## config.mk

```make
export PLATFORM = asap7
export DESIGN_NAME = multi_vc_input_buffer
export DESIGN_NICKNAME = d
export VERILOG_FILES = /design/src/rtl/multi_vc_input_buffer.sv
export SDC_FILE = /design/constraint.sdc
export NUM_CORES = 1
export LEC_CHECK = 0
export ABC_AREA = 1
export BUFFER_PORTS_ARGS = -buffer_cell BUFx2_ASAP7_75t_R
export CAP_MARGIN = 25
export CORE_MARGIN = 3
export CORE_UTILIZATION = 30
export CORNER = WC
export DETAILED_ROUTE_END_ITERATION = 10
export PLACE_DENSITY_LB_ADDON = 0.05
export SLEW_MARGIN = 20
export SYNTH_ARGS = -nofsm -noshare
export SYNTH_HDL_FRONTEND = slang
export SYNTH_SLANG_ARGS = --single-unit
```

## constraint.sdc

```tcl
# times in ps, capacitances in fF
create_clock -name clk -period 570 [get_ports clk]
set_input_delay 114 -clock clk [delete_from_list [all_inputs] [get_ports clk]]
set_output_delay 114 -clock clk [all_outputs]
set_load 1 [all_outputs]
```

## src/rtl/multi_vc_input_buffer.sv

```systemverilog
// ---------------------------------------------------------------------------
// multi_vc_input_buffer
//   Router input port with VC_NUM independent virtual-channel FIFOs. Each VC
//   runs its own packet state machine (IDLE -> VA -> ACTIVE -> IDLE). The VC
//   asks the VC allocator for a downstream VC, rewrites vc_id on the way out,
//   and returns flow control to the upstream router.
//
// Optional feature macro: MULTI_VC_INPUT_BUFFER_CREDIT_EN
//   defined   : credit_o[v] is a one-cycle pulse after each successful read
//   undefined : on_off_o[v] is a level, 0 while free slots <= ON_OFF_THRESHOLD
//
// Ports
//   clk, rst          single clock, synchronous active-high reset
//   data_i, write_i   incoming flit and its write strobe (data_i.vc_id = VC)
//   out_port_i[v]     route result, latched on a HEAD write to VC v
//   read_i[v]         pop the front flit of VC v
//   vc_valid_i[v]     VC allocator grant, vc_new_i[v] is the granted VC
//   data_o[v]         front flit (fall-through), vc_id rewritten when ACTIVE
//   is_full_o/is_empty_o[v]   FIFO occupancy flags
//   out_port_o[v]     latched route
//   vc_request_o[v]   request to the VC allocator
//   vc_allocatable_o[v]  VC idle and drained
//   credit_o / on_off_o  flow-control return
//   error_o           one-cycle protocol-violation pulse
// ---------------------------------------------------------------------------
package noc_params;
  localparam int unsigned VC_NUM  = 2;
  localparam int unsigned VC_SIZE = $clog2(VC_NUM);
  localparam int unsigned DATA_W  = 16;

  typedef enum logic [2:0] {LOCAL, NORTH, SOUTH, WEST, EAST} port_t;
  typedef enum logic [1:0] {HEAD, BODY, TAIL} flit_label_t;

  typedef struct packed {
    flit_label_t          flit_label;
    logic [VC_SIZE-1:0]   vc_id;
    logic [DATA_W-1:0]    data;
  } flit_t;
endpackage

module multi_vc_input_buffer #(
  parameter  int unsigned VC_NUM           = 2,
  parameter  int unsigned BUFFER_SIZE      = 8,
  parameter  int unsigned ON_OFF_THRESHOLD = 2,
  localparam int unsigned VC_SIZE          = $clog2(VC_NUM)
) (
  input  logic                  clk,
  input  logic                  rst,
  input  noc_params::flit_t     data_i,
  input  logic                  write_i,
  input  noc_params::port_t     out_port_i   [VC_NUM],
  input  logic [VC_NUM-1:0]     read_i,
  input  logic [VC_NUM-1:0]     vc_valid_i,
  input  logic [VC_SIZE-1:0]    vc_new_i     [VC_NUM],
  output noc_params::flit_t     data_o       [VC_NUM],
  output logic [VC_NUM-1:0]     is_full_o,
  output logic [VC_NUM-1:0]     is_empty_o,
  output noc_params::port_t     out_port_o   [VC_NUM],
  output logic [VC_NUM-1:0]     vc_request_o,
  output logic [VC_NUM-1:0]     vc_allocatable_o,
`ifdef MULTI_VC_INPUT_BUFFER_CREDIT_EN
  output logic [VC_NUM-1:0]     credit_o,
`else
  output logic [VC_NUM-1:0]     on_off_o,
`endif
  output logic                  error_o
);
  import noc_params::*;

  localparam int unsigned IDX_W     = $clog2(BUFFER_SIZE);
  localparam int unsigned PTR_W     = IDX_W + 1;
  localparam int unsigned FLIT_VC_W = noc_params::VC_SIZE;

  localparam logic [1:0] ST_IDLE   = 2'd0;
  localparam logic [1:0] ST_VA     = 2'd1;
  localparam logic [1:0] ST_ACTIVE = 2'd2;

  // Storage and per-VC registers
  flit_t              r_mem        [VC_NUM][BUFFER_SIZE];
  logic [1:0]         r_state      [VC_NUM];
  logic [PTR_W-1:0]   r_wr_ptr     [VC_NUM];
  logic [PTR_W-1:0]   r_rd_ptr     [VC_NUM];
  port_t              r_out_port   [VC_NUM];
  logic [VC_SIZE-1:0] r_vc_new     [VC_NUM];
  logic [VC_NUM-1:0]  r_is_full;
  logic [VC_NUM-1:0]  r_is_empty;
  logic [VC_NUM-1:0]  r_vc_request;
  logic [VC_NUM-1:0]  r_allocatable;
  logic [VC_NUM-1:0]  r_flow;
  logic               r_error;

  // Next-state values
  logic [1:0]         w_state_nxt  [VC_NUM];
  logic [PTR_W-1:0]   w_wr_ptr_nxt [VC_NUM];
  logic [PTR_W-1:0]   w_rd_ptr_nxt [VC_NUM];
  port_t              w_out_port_nxt [VC_NUM];
  logic [VC_SIZE-1:0] w_vc_new_nxt [VC_NUM];
  logic [VC_NUM-1:0]  w_wr_ok;
  logic [VC_NUM-1:0]  w_rd_ok;
  logic [VC_NUM-1:0]  w_full_nxt;
  logic [VC_NUM-1:0]  w_empty_nxt;
  logic [VC_NUM-1:0]  w_flow_nxt;
  logic               w_vc_hit;
  logic               w_error_nxt;
`ifndef MULTI_VC_INPUT_BUFFER_CREDIT_EN
  logic [PTR_W-1:0]   w_free       [VC_NUM];
`endif

  // Per-VC FSM, FIFO pointer and error decode
  always_comb begin : next_state_logic
    w_vc_hit    = 1'b0;
    w_error_nxt = 1'b0;
    w_wr_ok     = '0;
    w_rd_ok     = '0;
    w_full_nxt  = '0;
    w_empty_nxt = '0;
    w_flow_nxt  = '0;
    for (int unsigned v = 0; v < VC_NUM; v++) begin
      w_state_nxt[v]    = r_state[v];
      w_out_port_nxt[v] = r_out_port[v];
      w_vc_new_nxt[v]   = r_vc_new[v];
`ifndef MULTI_VC_INPUT_BUFFER_CREDIT_EN
      w_free[v]         = PTR_W'(BUFFER_SIZE) - (r_wr_ptr[v] - r_rd_ptr[v]);
`endif

      // Write side: full check wins even if the same VC is read this cycle
      if (write_i && (data_i.vc_id == FLIT_VC_W'(v))) begin
        w_vc_hit = 1'b1;
        if (r_is_full[v]) begin
          w_error_nxt = 1'b1;
        end else if (data_i.flit_label == HEAD) begin
          if (r_state[v] != ST_IDLE) begin
            w_error_nxt = 1'b1;
          end else begin
            w_wr_ok[v]        = 1'b1;
            w_out_port_nxt[v] = out_port_i[v];
            w_state_nxt[v]    = ST_VA;
          end
        end else if (r_state[v] == ST_IDLE) begin
          w_error_nxt = 1'b1;
        end else begin
          w_wr_ok[v] = 1'b1;
        end
      end

      // Read side: only an ACTIVE, non-empty VC may be popped
      if (read_i[v]) begin
        if (r_is_empty[v] || (r_state[v] != ST_ACTIVE)) begin
          w_error_nxt = 1'b1;
        end else begin
          w_rd_ok[v] = 1'b1;
          if (r_mem[v][r_rd_ptr[v][IDX_W-1:0]].flit_label == TAIL) begin
            w_state_nxt[v] = ST_IDLE;
          end
        end
      end

      // Grants are meaningful only while requesting
      if ((r_state[v] == ST_VA) && vc_valid_i[v]) begin
        w_state_nxt[v]  = ST_ACTIVE;
        w_vc_new_nxt[v] = vc_new_i[v];
      end

      w_wr_ptr_nxt[v] = r_wr_ptr[v] + PTR_W'(w_wr_ok[v]);
      w_rd_ptr_nxt[v] = r_rd_ptr[v] + PTR_W'(w_rd_ok[v]);
      w_empty_nxt[v]  = (w_wr_ptr_nxt[v] == w_rd_ptr_nxt[v]);
      w_full_nxt[v]   = (w_wr_ptr_nxt[v][PTR_W-1] != w_rd_ptr_nxt[v][PTR_W-1]) &&
                        (w_wr_ptr_nxt[v][IDX_W-1:0] == w_rd_ptr_nxt[v][IDX_W-1:0]);
`ifdef MULTI_VC_INPUT_BUFFER_CREDIT_EN
      w_flow_nxt[v]   = w_rd_ok[v];
`else
      // Level follows the current occupancy, so it trails a write by a cycle
      w_flow_nxt[v]   = (w_free[v] > PTR_W'(ON_OFF_THRESHOLD));
`endif
    end
    // A vc_id that names no VC is also a protocol violation
    if (write_i && !w_vc_hit) begin
      w_error_nxt = 1'b1;
    end
  end

  // State and registered outputs
  always_ff @(posedge clk) begin : state_regs
    if (rst) begin
      for (int unsigned v = 0; v < VC_NUM; v++) begin
        r_state[v]    <= ST_IDLE;
        r_wr_ptr[v]   <= '0;
        r_rd_ptr[v]   <= '0;
        r_out_port[v] <= LOCAL;
        r_vc_new[v]   <= '0;
      end
      r_is_full     <= '0;
      r_is_empty    <= '1;
      r_vc_request  <= '0;
      r_allocatable <= '1;
`ifdef MULTI_VC_INPUT_BUFFER_CREDIT_EN
      r_flow        <= '0;
`else
      r_flow        <= '1;
`endif
      r_error       <= 1'b0;
    end else begin
      for (int unsigned v = 0; v < VC_NUM; v++) begin
        r_state[v]       <= w_state_nxt[v];
        r_wr_ptr[v]      <= w_wr_ptr_nxt[v];
        r_rd_ptr[v]      <= w_rd_ptr_nxt[v];
        r_out_port[v]    <= w_out_port_nxt[v];
        r_vc_new[v]      <= w_vc_new_nxt[v];
        r_vc_request[v]  <= (w_state_nxt[v] == ST_VA);
        r_allocatable[v] <= (w_state_nxt[v] == ST_IDLE) && w_empty_nxt[v];
      end
      r_is_full  <= w_full_nxt;
      r_is_empty <= w_empty_nxt;
      r_flow     <= w_flow_nxt;
      r_error    <= w_error_nxt;
    end
  end

  // Flit storage; contents need no reset since pointers define validity
  always_ff @(posedge clk) begin : fifo_mem
    for (int unsigned v = 0; v < VC_NUM; v++) begin
      if (w_wr_ok[v]) begin
        r_mem[v][r_wr_ptr[v][IDX_W-1:0]] <= data_i;
      end
    end
  end

  // Fall-through front flit with downstream VC substituted once allocated
  always_comb begin : front_flit
    for (int unsigned v = 0; v < VC_NUM; v++) begin
      data_o[v] = r_mem[v][r_rd_ptr[v][IDX_W-1:0]];
      if (r_state[v] == ST_ACTIVE) begin
        data_o[v].vc_id = FLIT_VC_W'(r_vc_new[v]);
      end
    end
  end

  assign is_full_o        = r_is_full;
  assign is_empty_o       = r_is_empty;
  assign out_port_o       = r_out_port;
  assign vc_request_o     = r_vc_request;
  assign vc_allocatable_o = r_allocatable;
`ifdef MULTI_VC_INPUT_BUFFER_CREDIT_EN
  assign credit_o         = r_flow;
`else
  assign on_off_o         = r_flow;
`endif
  assign error_o          = r_error;

endmodule

```

Yosys cells after proc, flatten, opt, wreduce, memory -nomap -nowiden
Memories as Yosys holds them, arrays and structs flattened.
Index checks and enable logic that the tools add are counted.

storage, ports and cells
  register bits = 17
  RAM bits = 326
  bits of input ports = 34
  memories = 5

cells by class
  add/subtract/negate cells = 8
  order comparisons = 8
  equality and inequality tests = 16
  multiplexer cells = 79
  bitwise gates (word level) = 17
  reductions and logical operators = 24

memory list
  name      words  bits a word  rd ports  clocked after Yosys merged registers in  wr ports  RTL line  source
  r_mem     2      152          2         0                                        1         79        flit_t r_mem [VC_NUM][BUFFER_SIZE];
  r_rd_ptr  2      4            2         0                                        2         82        logic [PTR_W-1:0] r_rd_ptr [VC_NUM];
  r_wr_ptr  2      4            2         0                                        2         81        logic [PTR_W-1:0] r_wr_ptr [VC_NUM];
  r_state   2      2            2         0                                        2         80        logic [1:0] r_state [VC_NUM];
  r_vc_new  2      1            2         0                                        2         84        logic [VC_SIZE-1:0] r_vc_new [VC_NUM];

operators by type and width
  kind                   number
  $mux W152              4
  $reduce_or A152 Y1     1
  $bmux W19 S3           2
  $demux W19 S3          2
  $mux W19               6
  $mux W1                43
  $mux W2                18
  $add A4 B1 Y4          4
  $ge A4 B4 Y1 const B   4
  $mux W4                4
  $not A3 Y4             4
  $logic_and A1 B1 Y1    11
  $logic_not A2 Y1       5
  $eq A2 B1 Y1 const B   4
  $eq A2 B2 Y1 const B   4
  $eq A4 B4 Y1           2
  $gt A4 B2 Y1 const B   2
  $lt A4 B1 Y1 const B   2
  $or A1 B1 Y1           8
  $reduce_and A4 Y1      2
  $sub A4 B4 Y4          2
  $sub A4 B4 Y4 const A  2
  $eq A3 B3 Y1           2
  $not A1 Y1             5
  5 further kinds        9

Depth between registers and ports, before layout
Gate-level depths: netlist of run 1.

  depth after elaboration = 14
  depth in mapped cells = 12
  mapped depth without buffers = 12

Worst setup path before layout of run 1
Ideal clock, no wire load.

  path kind = register -> output
  start point = memory r_rd_ptr[0][1] (netlist name)
  end point = output port data_o[31] (netlist name)
  data arrival time = 403.5 ps
  path slack = 52.5 ps
  cell stages (with the launch flop) = 9
  buffers on the path = 4
  cell sequence = DFFHQNx1 BUFx2 INVx1 BUFx2 BUFx2 BUFx2 AO21x1 AO21x1 NAND2x1

RTL lines
  element      RTL line  source
  from (decl)  82
  to (decl)    55        output noc_params::flit_t data_o [VC_NUM],

==> results of run 1 <==
==> flip-flops by register name (all words and copies together), names as in the netlist, 2 cells and up <==
register,cells
r_mem,304
r_rd_ptr,8
r_wr_ptr,8
out_port_o,6
r_state,4
is_empty_o,2
is_full_o,2
on_off_o,2
r_vc_new,2
vc_allocatable_o,2
vc_request_o,2
==> routing by layer <==
| layer | global-route usage, % | share of wire, % | wire [um] |
|---|---|---|---|
| M4 | 1.19 | 4.4 | 274 |
| M7 | 0 | 0 | 0 |
| M3 | 12.5 | 48 | 3000 |
| M6 | 0 | 0 | 0 |
| M5 | 1.11 | 2.8 | 171 |
| M2 | 14.4 | 44 | 2750 |
==> placed cells by master (no fill, tap or decap), types with 19 or more instances in the layout <==
cell / count
AO21x1: 554
DFFHQNx1: 338
NOR2x1: 332
BUFx2: 94
NAND2x1: 62
OAI21x1: 52
BUFx3: 51
INVx1: 50
AOI21x1: 48
AND2x2: 34
AO21x2: 31
BUFx6f: 30
OA21x2: 26
BUFx16f: 23
AND3x1: 19
BUFx12f: 19
==> worst reg2reg max path, stage by stage (launching register included) <==
cell and delay, ps:
DFFHQNx1 101, INVx1 34, NOR2x1 27, NAND2x1 44, NOR3x1 59, NAND3x1 59
NAND2x1 38, AOI21x1 29, NOR2x1 26, NOR2x1 28, NAND2x1 26, NAND2x1 20
==> kinds of logic (layout without fill, tap and decap cells) <==
logic type | count (synthesis) | in the layout | synth area share, %
and+or+nand+nor | 480 | 480 | 19.0
DFF | 343 | 343 | 43.1
adders and majority gates | 2 | 2 | 0.113
buffers and inverters | 210 | 316 | 7.15
AOI/OAI and AO/OA | 725 | 725 | 29.2
xor gates and xnor gates | 20 | 20 | 1.38
==> cell type report <==
class                      count  area, um2
inverter                      60       3.05
tap                          256       7.46
timing repair buffer         213       23.7
sequential                   343        100
clock buffer                  34       8.91
timing repair inverter         4      0.394
clock inverter                 5      0.365
fill                        3668        505
multi-input combinational   1227        115
==> metrics by stage <==
step           util (%)  power (mW)  worst slack (ps)  std cells  hold slack, ps
5_1_grt            33.9        1.39             -80.5       2142            17.6
6_report           33.9        1.34             -58.3       2142            29.7
3_5_place_dp       31.3       0.888              28.6       2042            74.0
2_1_floorplan         -       0.837              52.5       1780            71.4
4_1_cts            33.2        1.35             -65.5       2099            20.5
3_3_place_gp       31.3       0.888              33.8       2042            73.9
==> repair_timing <==
| action | CTS | global route |
|---|---|---|
| setup endpoints to repair | 38 | 38 |
| resized for setup | 89 | 52 |
| pin swaps | 5 | 18 |
| setup buffers | 7 | 29 |
| cloned | 11 | 14 |
==> power by group through the flow <==
stage / logic [mW] / clock network, mW / registers [mW]
finish: 0.209 / 0.466 / 0.666
global route: 0.224 / 0.494 / 0.668
global placement: 0.203 / 0 / 0.685
CTS: 0.210 / 0.478 / 0.666
floorplan: 0.156 / 0 / 0.681
detailed placement: 0.204 / 0 / 0.684
==> final timing paths <==
| path | endpoint | cells past startpoint |
|---|---|---|
| min reg2reg | r_mem[0][225]$_DFFE_PP_ | 1 |
| min | out_port_o[5]$_SDFFE_PP0P_ | 2 |
| max | data_o[5] | 7 |
| max reg2reg | is_empty_o[1]$_SDFF_PP1_ | 11 |
==> impl_metrics.env, run 1 <==
export IMPL_worst_slack_ps=-58.3
export IMPL_dieWidth_um=33.8
export IMPL_library_cell_with_the_highest_instance_count_after_synthesis="AO21x1"
export IMPL_layout_worst_path_cycle_share_pct=110
export IMPL_asyncSetResetFlopFracSynth_pct=0
export IMPL_row_count=102
export IMPL_post_route_drc_count=0
export IMPL_max_slew_margin_vs_limit_pct=47.3
export IMPL_post_synth_top_area_cell="DFFHQNx1"
export IMPL_cpPeakStageDelay_ps=131
export IMPL_list_of_cells_traversed_by_the_critical_path="BUFx6f, BUFx16f, AO21x1, AO21x1, AO21x1, OAI21x1, BUFx3"
export IMPL_cts_root_buffer="BUFx8"
export IMPL_power_density_nw_per_um2=5170
export IMPL_initial_utilization_pct=30.4
export IMPL_maximum_clock_skew_at_final_layout_ps=16.0
export IMPL_synth_cells=1780
export IMPL_timing_critical_path_required_ps=456
export IMPL_timing_final_max_slew_violations=0
export IMPL_grt_pass1_vias=13700
export IMPL_rsz0062_at_grt="true"
export IMPL_synthesis_area_um2=232
export IMPL_r2r_slack_ps=58
export IMPL_cell_internal_power_mw=1.01
export IMPL_postRouteWirelength_mm=6.20
export IMPL_power_leakage_nw=3680
export IMPL_cell_with_the_largest_stage_delay_on_the_worst_path="DFFHQNx3"
export IMPL_insertion_delay_ps=136
export IMPL_dpl_hpwl_mm=3.81
export IMPL_grt_use_total_pct=6.05
export IMPL_first_pass_iteration_count_of_the_detailed_router=4
export IMPL_finalNetCount=1905
export IMPL_synth_largest_type_area_fraction_pct=43.1
export IMPL_hold_path_startpoint="out_port_i[5]"
export IMPL_placeableCoreArea_um2=764
export IMPL_cts_buffers=22
export IMPL_pin_count=89
export IMPL_worst_hold_path_type="primary input to register"
export IMPL_wl_per_cell_um=2.89
export IMPL_dieArea_um2=1140
export IMPL_tightestPinTransition_ps=169
export IMPL_ys_ff_latch=343
export IMPL_flow_area_growth_from_synthesis_pct=11.8
export IMPL_vias=15300
export IMPL_yosys_cell_types_count=36
export IMPL_worst_path_dominant_cell_family="flip-flops"
export IMPL_drt_iter0_markers=209
export IMPL_post_synth_main_area_contributors="DFFHQNx1 43%, AO21x1 21%, NOR2x1 13%, BUFx2 3.2%, OAI21x1 2.6%"
export IMPL_timing_critical_path_from="r_rd_ptr[0][5]$_SDFF_PP0_"
export IMPL_timing_final_hold_violations=0
export IMPL_power_frac_seq_pct=49.7
export IMPL_p_sw_share_pct=24.1
export IMPL_status="complete, but fails checks"
export IMPL_timing_setup_critical_path_class="register to output pin"
export IMPL_crit_buf_inv=3
export IMPL_antenna_violating_nets_remaining=0
export IMPL_syn_num_nets=1814
export IMPL_grt_first_pass_wirelength_mm=8.66
export IMPL_cts_hold_buffers=0
export IMPL_synthesis_yosys_warnings=1
export IMPL_cts_sinks=343
export IMPL_cp_data_arrival_time_ps=514
export IMPL_r2r_start="r_state[0][2]$_SDFF_PP0_"
export IMPL_cts_tree="built"
export IMPL_finish_instance_area_um2=259
export IMPL_power_switching_mw=0.323
export IMPL_max_rail_drop_vdd_mv=2.49
export IMPL_violations="setup timing"
export IMPL_clk_pin_slew_worst_paths_ps=24
export IMPL_floorplan_die_height_um=33.8
export IMPL_placedInstanceArea_um2=239
export IMPL_yosys_top_cells_count="554 x AO21x1, 343 x DFFHQNx1, 332 x NOR2x1, 101 x BUFx2, 62 x NAND2x1"
export IMPL_globalRoute_totalOverflow=0
export IMPL_clock_tree_buffer_depth=3
export IMPL_max_cap_violations=0
export IMPL_share_comb_of_total_power_pct=15.6
export IMPL_power_share_clock_pct=34.8
export IMPL_gpl_final_weighted_congestion=0.532
export IMPL_drive_gt1_share_pct=21.6
export IMPL_cp_end_kind="output pin"
export IMPL_number_of_levels_the_h_tree_was_split_into=1
export IMPL_diodes=0
export IMPL_min_period_ps=628
export IMPL_syn_mean_instance_area_um2=0.130
export IMPL_synth_main_ff_cell="DFFHQNx1"
export IMPL_critical_path_max_fanout=15
export IMPL_fmax_mhz=1590
export IMPL_final_setup_viol_count=38
export IMPL_critPathLaunchType="register"
export IMPL_route_detailed_vias_per_inst=7.15
export IMPL_path_common_cell="AO21x1"
export IMPL_port_buffers=88
export IMPL_largest_net_degree_at_the_start_of_global_routing=58
export IMPL_ys_seq_area_share_pct=43.1
export IMPL_totalNegativeSetupSlack_ps=-1785
Note: power is estimated with default switching activity, not from simulation.
==> inputs of run 2 (changes only) <==
BUFFER_PORTS_ARGS = not set   (was -buffer_cell BUFx2_ASAP7_75t_R)
DONT_BUFFER_PORTS = 1   (was not set)
==> run 2 against run 1 <==
Final cell count decreased by 5.1%. Clock power increased by 3%. Combinational power decreased by 13%. Largest power group unchanged. First-iteration DRC count increased by 30%. Sequential share of layout area increased by 1.8 points. Fmax increased by 5.1%. Highest routed layer unchanged. Worst hold slack got worse by 17 ps. The flow still finishes with violations (setup timing). Sequential power about the same. Total power decreased by 1.2%. Final area decreased by 4.4%. Clock skew decreased by 2.4 ps.
==> impl_metrics.env, run 2 (synthesis results as in run 1) <==
export IMPL_status="complete, but fails checks"
export IMPL_violations="setup timing"
export IMPL_post_route_drc_count=0
export IMPL_rsz0062_at_grt="true"
export IMPL_antenna_violating_nets_remaining=0
export IMPL_power_leakage_nw=3330
export IMPL_initial_utilization_pct=30.4
export IMPL_finish_instance_area_um2=248
export IMPL_gpl_final_weighted_congestion=0.531
export IMPL_final_setup_viol_count=36
export IMPL_min_period_ps=598
export IMPL_regArea_um2=100
export IMPL_final_cell_mix="554 x AO21x1, 338 x DFFHQNx1, 332 x NOR2x1"
export IMPL_row_count=102
export IMPL_multi_input_comb_area_um2=116
export IMPL_pin_count=89
export IMPL_timing_critical_path_from="r_rd_ptr[0][1]$_SDFF_PP0_"
export IMPL_postRouteWirelength_mm=5.96
export IMPL_dpl_hpwl_mm=3.79
export IMPL_timing_reg2reg_worst_path_depth=8
export IMPL_drt_iter0_markers=272
export IMPL_timing_final_max_slew_violations=0
export IMPL_max_rail_drop_vdd_mv=1.92
export IMPL_vias=14800
export IMPL_worst_slack_ps=-27.9
export IMPL_max_cap_violations=0
export IMPL_globalRoute_totalOverflow=0
export IMPL_fmax_mhz=1670
export IMPL_drive_gt1_share_pct=17.1
export IMPL_port_buffers=0
export IMPL_cp_end_kind="output pin"
export IMPL_grt_pass1_vias=13700
export IMPL_timing_setup_critical_path_class="register to output pin"
export IMPL_tightestPinTransition_ps=174
export IMPL_critical_path_reg2reg_endpoint="r_mem[0][299]$_DFFE_PP_"
export IMPL_placedInstanceArea_um2=232
export IMPL_clock_tree_buffer_depth=3
export IMPL_maximum_clock_skew_at_final_layout_ps=13.6
export IMPL_critPathLaunchType="register"
export IMPL_placed_cells=1949
export IMPL_route_detailed_vias_per_inst=7.29
export IMPL_finish_utilization_pct=32.4
export IMPL_wl_per_cell_um=2.93
export IMPL_layout_worst_path_cycle_share_pct=105
export IMPL_final_cell_count_no_fill=2032
export IMPL_cts_root_buffer="BUFx8"
export IMPL_cts_sinks=343
export IMPL_timing_critical_path_required_ps=456
export IMPL_grt_first_pass_wirelength_mm=8.61
export IMPL_insertion_delay_ps=136
export IMPL_r2r_slack_ps=58
export IMPL_dieWidth_um=33.8
export IMPL_grt_use_total_pct=6.02
export IMPL_cts_buffers=23
export IMPL_largest_net_degree_at_the_start_of_global_routing=40
export IMPL_dieArea_um2=1140
export IMPL_first_pass_iteration_count_of_the_detailed_router=4
export IMPL_max_slew_margin_vs_limit_pct=45.7
export IMPL_n_fill_cell=3577
export IMPL_critPathCapture="data_o[25]"
export IMPL_r2r_start="r_state[0][3]$_SDFF_PP0_"
export IMPL_cts_tree="built"
export IMPL_timing_final_hold_violations=0
export IMPL_number_of_levels_the_h_tree_was_split_into=1
export IMPL_finalNetCount=1793
export IMPL_clk_pin_slew_worst_paths_ps=22
export IMPL_placeableCoreArea_um2=764
export IMPL_floorplan_die_height_um=33.8
export IMPL_most_frequent_standard_cell_in_the_layout_excluding_fill_and_tap_cells="AO21x1"
export IMPL_max_ffs_per_register=304
export IMPL_diodes=0
export IMPL_flow_area_growth_from_synthesis_pct=6.89
export IMPL_worst_hold_path_type="primary input to register"
export IMPL_cp_data_arrival_time_ps=484
export IMPL_power_density_nw_per_um2=5340
export IMPL_critical_path_max_fanout=8
-- run 2: timing repair --
item / CTS / global route
setup buffers: 10 / 1
hold buffers: 23 / 0
resized for setup: 69 / 14
endpoints found under the hold margin: 303 / 0
setup endpoints to repair: 38 / 38
cloned: 5 / 2
pin swaps: 13 / 15
-- run 2: final cells by class --
class	count	share of cell area (%)
clock buffer	38	3.77
clock inverter	4	0.147
inverter	60	1.21
multi-input combinational	1227	46.7
sequential	343	40.4
tap	256	3.01
timing repair buffer	104	4.84
-- run 2: how the worst min path moves through the flow --
stage,startpoint,end,slack [ps],depth (start not counted)
CTS,vc_new_i[1],r_vc_new[0][0]$_SDFFE_PP0P_,4,2
global route,vc_new_i[1],r_vc_new[0][0]$_SDFFE_PP0P_,2,2
floorplan,r_mem[0][206]$_DFFE_PP_,r_mem[0][206]$_DFFE_PP_,71,1
global placement,r_mem[0][301]$_DFFE_PP_,r_mem[0][301]$_DFFE_PP_,74,1
detailed placement,r_mem[0][206]$_DFFE_PP_,r_mem[0][206]$_DFFE_PP_,74,1
finish,vc_new_i[1],r_vc_new[0][0]$_SDFFE_PP0P_,13,2
-- run 2: critical path: stages (launching register included) --
cell and delay [ps]:
DFFHQNx3 112, BUFx12f 41, BUFx12f 38, AO21x1 36
AO21x1 40, AO21x1 41, NAND2x2 28
-- run 2: per-layer routing --
layer	up-vias	global-route usage [%]	wire, um
M7	-	0	0
M6	0	0	0
M5	0	1.16	162
M4	116	1.50	324
M3	390	12.4	2850
M2	8418	14.1	2630
M1	5891	-	-
-- run 2: report_power, final --
group          switching, mW  internal, mW  leakage, nW
combinational         0.0803        0.0986         2020
clock                  0.210         0.269          204
sequential            0.0287         0.636         1110
total                  0.319          1.00         3330
-- run 2: per-stage QoR --
step / total power, mW / worst slack [ps] / TNS, ps / hold WS (ps)
5_1_grt: 1.37 / -46.1 / -1413 / 2.27
4_1_cts: 1.34 / -29.9 / -897 / 4.45
6_report: 1.33 / -27.9 / -509 / 12.9
3_5_place_dp: 0.856 / 64.9 / 0 / 74.2
3_3_place_gp: 0.856 / 68.5 / 0 / 74.0
2_1_floorplan: 0.837 / 52.5 / 0 / 71.4
==> inputs of run 3 (changes only) <==
CTS_CLUSTER_SIZE = 12   (was not set)
RECOVER_POWER = 25   (was not set)
==> run 3 against run 2 <==
Worst hold slack lost 2.2 ps. Combinational power about the same. Non-clock buffer count rose by 10. The flow still finishes with violations (setup timing). Total power grew 7.4%. Register-to-register slack got worse by 48 ps. Utilization grew 0.42 points. Global-route usage grew 0.33 points. Critical path depth did not move. Via count increased by 1.9%. Sequential power about the same. Largest power group unchanged.
==> impl_metrics.env, run 3 (synthesis results as in run 1) <==
export IMPL_status="complete, but fails checks"
export IMPL_violations="setup timing"
export IMPL_drive_gt1_share_pct=17.2
export IMPL_n_fill_cell=3582
export IMPL_cts_root_buffer="BUFx8"
export IMPL_layout_worst_path_cycle_share_pct=103
export IMPL_grt_first_pass_wirelength_mm=8.93
export IMPL_cts_tree="built"
export IMPL_cell_with_the_largest_stage_delay_on_the_worst_path="DFFHQNx3"
export IMPL_clock_tree_buffer_depth=3
export IMPL_diodes=0
export IMPL_max_cap_violations=0
export IMPL_placeableCoreArea_um2=764
export IMPL_cp_data_arrival_time_ps=472
export IMPL_postRouteWirelength_mm=6.29
export IMPL_worst_path_dominant_cell_family="compound AO/OA/AOI/OAI gates"
export IMPL_wl_per_cell_um=3.07
export IMPL_list_of_cells_traversed_by_the_critical_path="BUFx12f, BUFx12f, AO21x1, AO21x1, AO21x1, NAND2x2"
export IMPL_cp_end_kind="output pin"
export IMPL_power_leakage_nw=3420
export IMPL_tightestPinTransition_ps=200
export IMPL_most_frequent_standard_cell_in_the_layout_excluding_fill_and_tap_cells="AO21x1"
export IMPL_critPathLaunchType="register"
export IMPL_worst_slack_ps=-15.8
export IMPL_power_share_clock_pct=40.2
export IMPL_cts_sinks=343
export IMPL_hold_path_startpoint="data_i[12]"
export IMPL_timing_critical_path_required_ps=456
export IMPL_timing_final_hold_violations=0
export IMPL_totalNegativeSetupSlack_ps=-130
export IMPL_power_density_nw_per_um2=5670
export IMPL_gpl_final_weighted_congestion=0.531
export IMPL_power_frac_seq_pct=47.0
export IMPL_max_ffs_per_register=304
export IMPL_initial_utilization_pct=30.4
export IMPL_clk_pin_slew_worst_paths_ps=17
export IMPL_largest_net_degree_at_the_start_of_global_routing=40
export IMPL_antenna_violating_nets_remaining=0
export IMPL_power_switching_mw=0.332
export IMPL_dpl_hpwl_mm=3.79
export IMPL_cts_buffers=34
export IMPL_cell_internal_power_mw=1.09
export IMPL_maximum_clock_skew_at_final_layout_ps=12.2
export IMPL_grt_pass1_vias=13800
export IMPL_dieArea_um2=1140
export IMPL_final_setup_viol_count=24
export IMPL_port_buffers=0
export IMPL_critical_path_max_fanout=8
export IMPL_first_pass_iteration_count_of_the_detailed_router=4
export IMPL_drt_iter0_markers=272
export IMPL_post_route_drc_count=0
export IMPL_min_period_ps=586
export IMPL_insertion_delay_ps=129
export IMPL_timing_setup_critical_path_class="register to output pin"
export IMPL_max_slew_margin_vs_limit_pct=37.6
export IMPL_final_cell_mix="554 x AO21x1, 339 x NOR2x1, 338 x DFFHQNx1"
export IMPL_number_of_levels_the_h_tree_was_split_into=2
export IMPL_p_sw_share_pct=23.3
export IMPL_path_common_cell="AO21x1"
export IMPL_timing_final_max_slew_violations=0
export IMPL_dieWidth_um=33.8
export IMPL_pin_count=89
export IMPL_flow_area_growth_from_synthesis_pct=8.27
export IMPL_globalRoute_totalOverflow=0
export IMPL_post_layout_total_power_mw=1.42
export IMPL_cpPeakStageDelay_ps=110
export IMPL_vias=15100
export IMPL_r2r_start="r_state[0][0]$_SDFF_PP0_"
export IMPL_crit_buf_inv=2
export IMPL_timing_critical_path_from="r_rd_ptr[0][1]$_SDFF_PP0_"
export IMPL_max_rail_drop_vdd_mv=2.66
export IMPL_floorplan_die_height_um=33.8
export IMPL_fmax_mhz=1710
export IMPL_route_detailed_vias_per_inst=7.37
export IMPL_finalNetCount=1814
export IMPL_worst_hold_path_type="primary input to register"
export IMPL_rsz0062_at_grt="true"
export IMPL_grt_use_total_pct=6.36
export IMPL_share_comb_of_total_power_pct=12.8
export IMPL_row_count=102
[run 3: cell types whose count changed in the layout (fill, tap and decap cells not counted), sizes merged]
cell,change
INV,-4
BUF,+21
[run 3: layout make-up]
type                            instances  area (um2)  share of cell area, %
Clock buffer                           49        12.4                   4.93
Inverter                               60        3.02                   1.20
Multi-Input combinational cell       1227         115                   45.8
Sequential cell                       343         100                   39.9
Timing Repair Buffer                  114        13.2                   5.27
Tap cell                              256        7.46                   2.97
[run 3: worst register-to-register path: cells and delay by family (launching register included)]
family	cells	stage delay [ps]
buffers and inverters	2	112
XOR/XNOR	1	66
AND/OR/NAND/NOR	5	238
AO/OA/AOI/OAI	1	35
flip-flops	1	95
[run 3: timing repair]
item                       4_1_cts  5_1_grt
hold endpoints to repair       239        1
hold buffers                    31        1
setup buffers                    9        2
setup endpoints to repair       38       38
pin swaps                       12       20
gates cloned                     5        3
gates resized for setup         72       21
[run 3: power by group through the flow]
| stage | Combinational (mW) | Sequential, mW | Clock (mW) |
|---|---|---|---|
| finish | 0.182 | 0.669 | 0.572 |
| global route | 0.197 | 0.671 | 0.602 |
| floorplan | 0.156 | 0.681 | 0 |
| CTS | 0.189 | 0.669 | 0.583 |
| detailed placement | 0.172 | 0.684 | 0 |
| global placement | 0.172 | 0.684 | 0 |
[run 3: path summary, 6_finish.rpt]
check	endpoint	slack, ps	cells past startpoint
setup / recovery	data_o[25]	-16	6
hold / removal	r_mem[0][202]$_DFFE_PP_	11	1
hold reg to reg	r_mem[0][225]$_DFFE_PP_	75	1
setup reg to reg	r_mem[0][133]$_DFFE_PP_	10	9
[run 3: per-stage QoR]
step	setup slack, ps	cells	hold WS [ps]	util (%)	cell area, um2
floorplan	52.5	1780	71.4	-	232
global placement	68.5	1949	74.0	30.4	232
detailed placement	64.9	1949	74.2	30.4	232
finish	-15.8	2049	10.7	32.9	251
global route	-33.8	2049	2.54	32.9	251
CTS	-20.0	2043	0.299	32.8	251
[run 3: routing by layer]
metal / vias to the layer above / GRT usage [%] / wire length (um)
M2: 8599 / 14.9 / 2780
M6: 0 / 0 / 0
M1: 5931 / - / -
M4: 128 / 1.58 / 320
M5: 0 / 1.48 / 202
M3: 443 / 12.8 / 2980
M7: - / 0 / 0
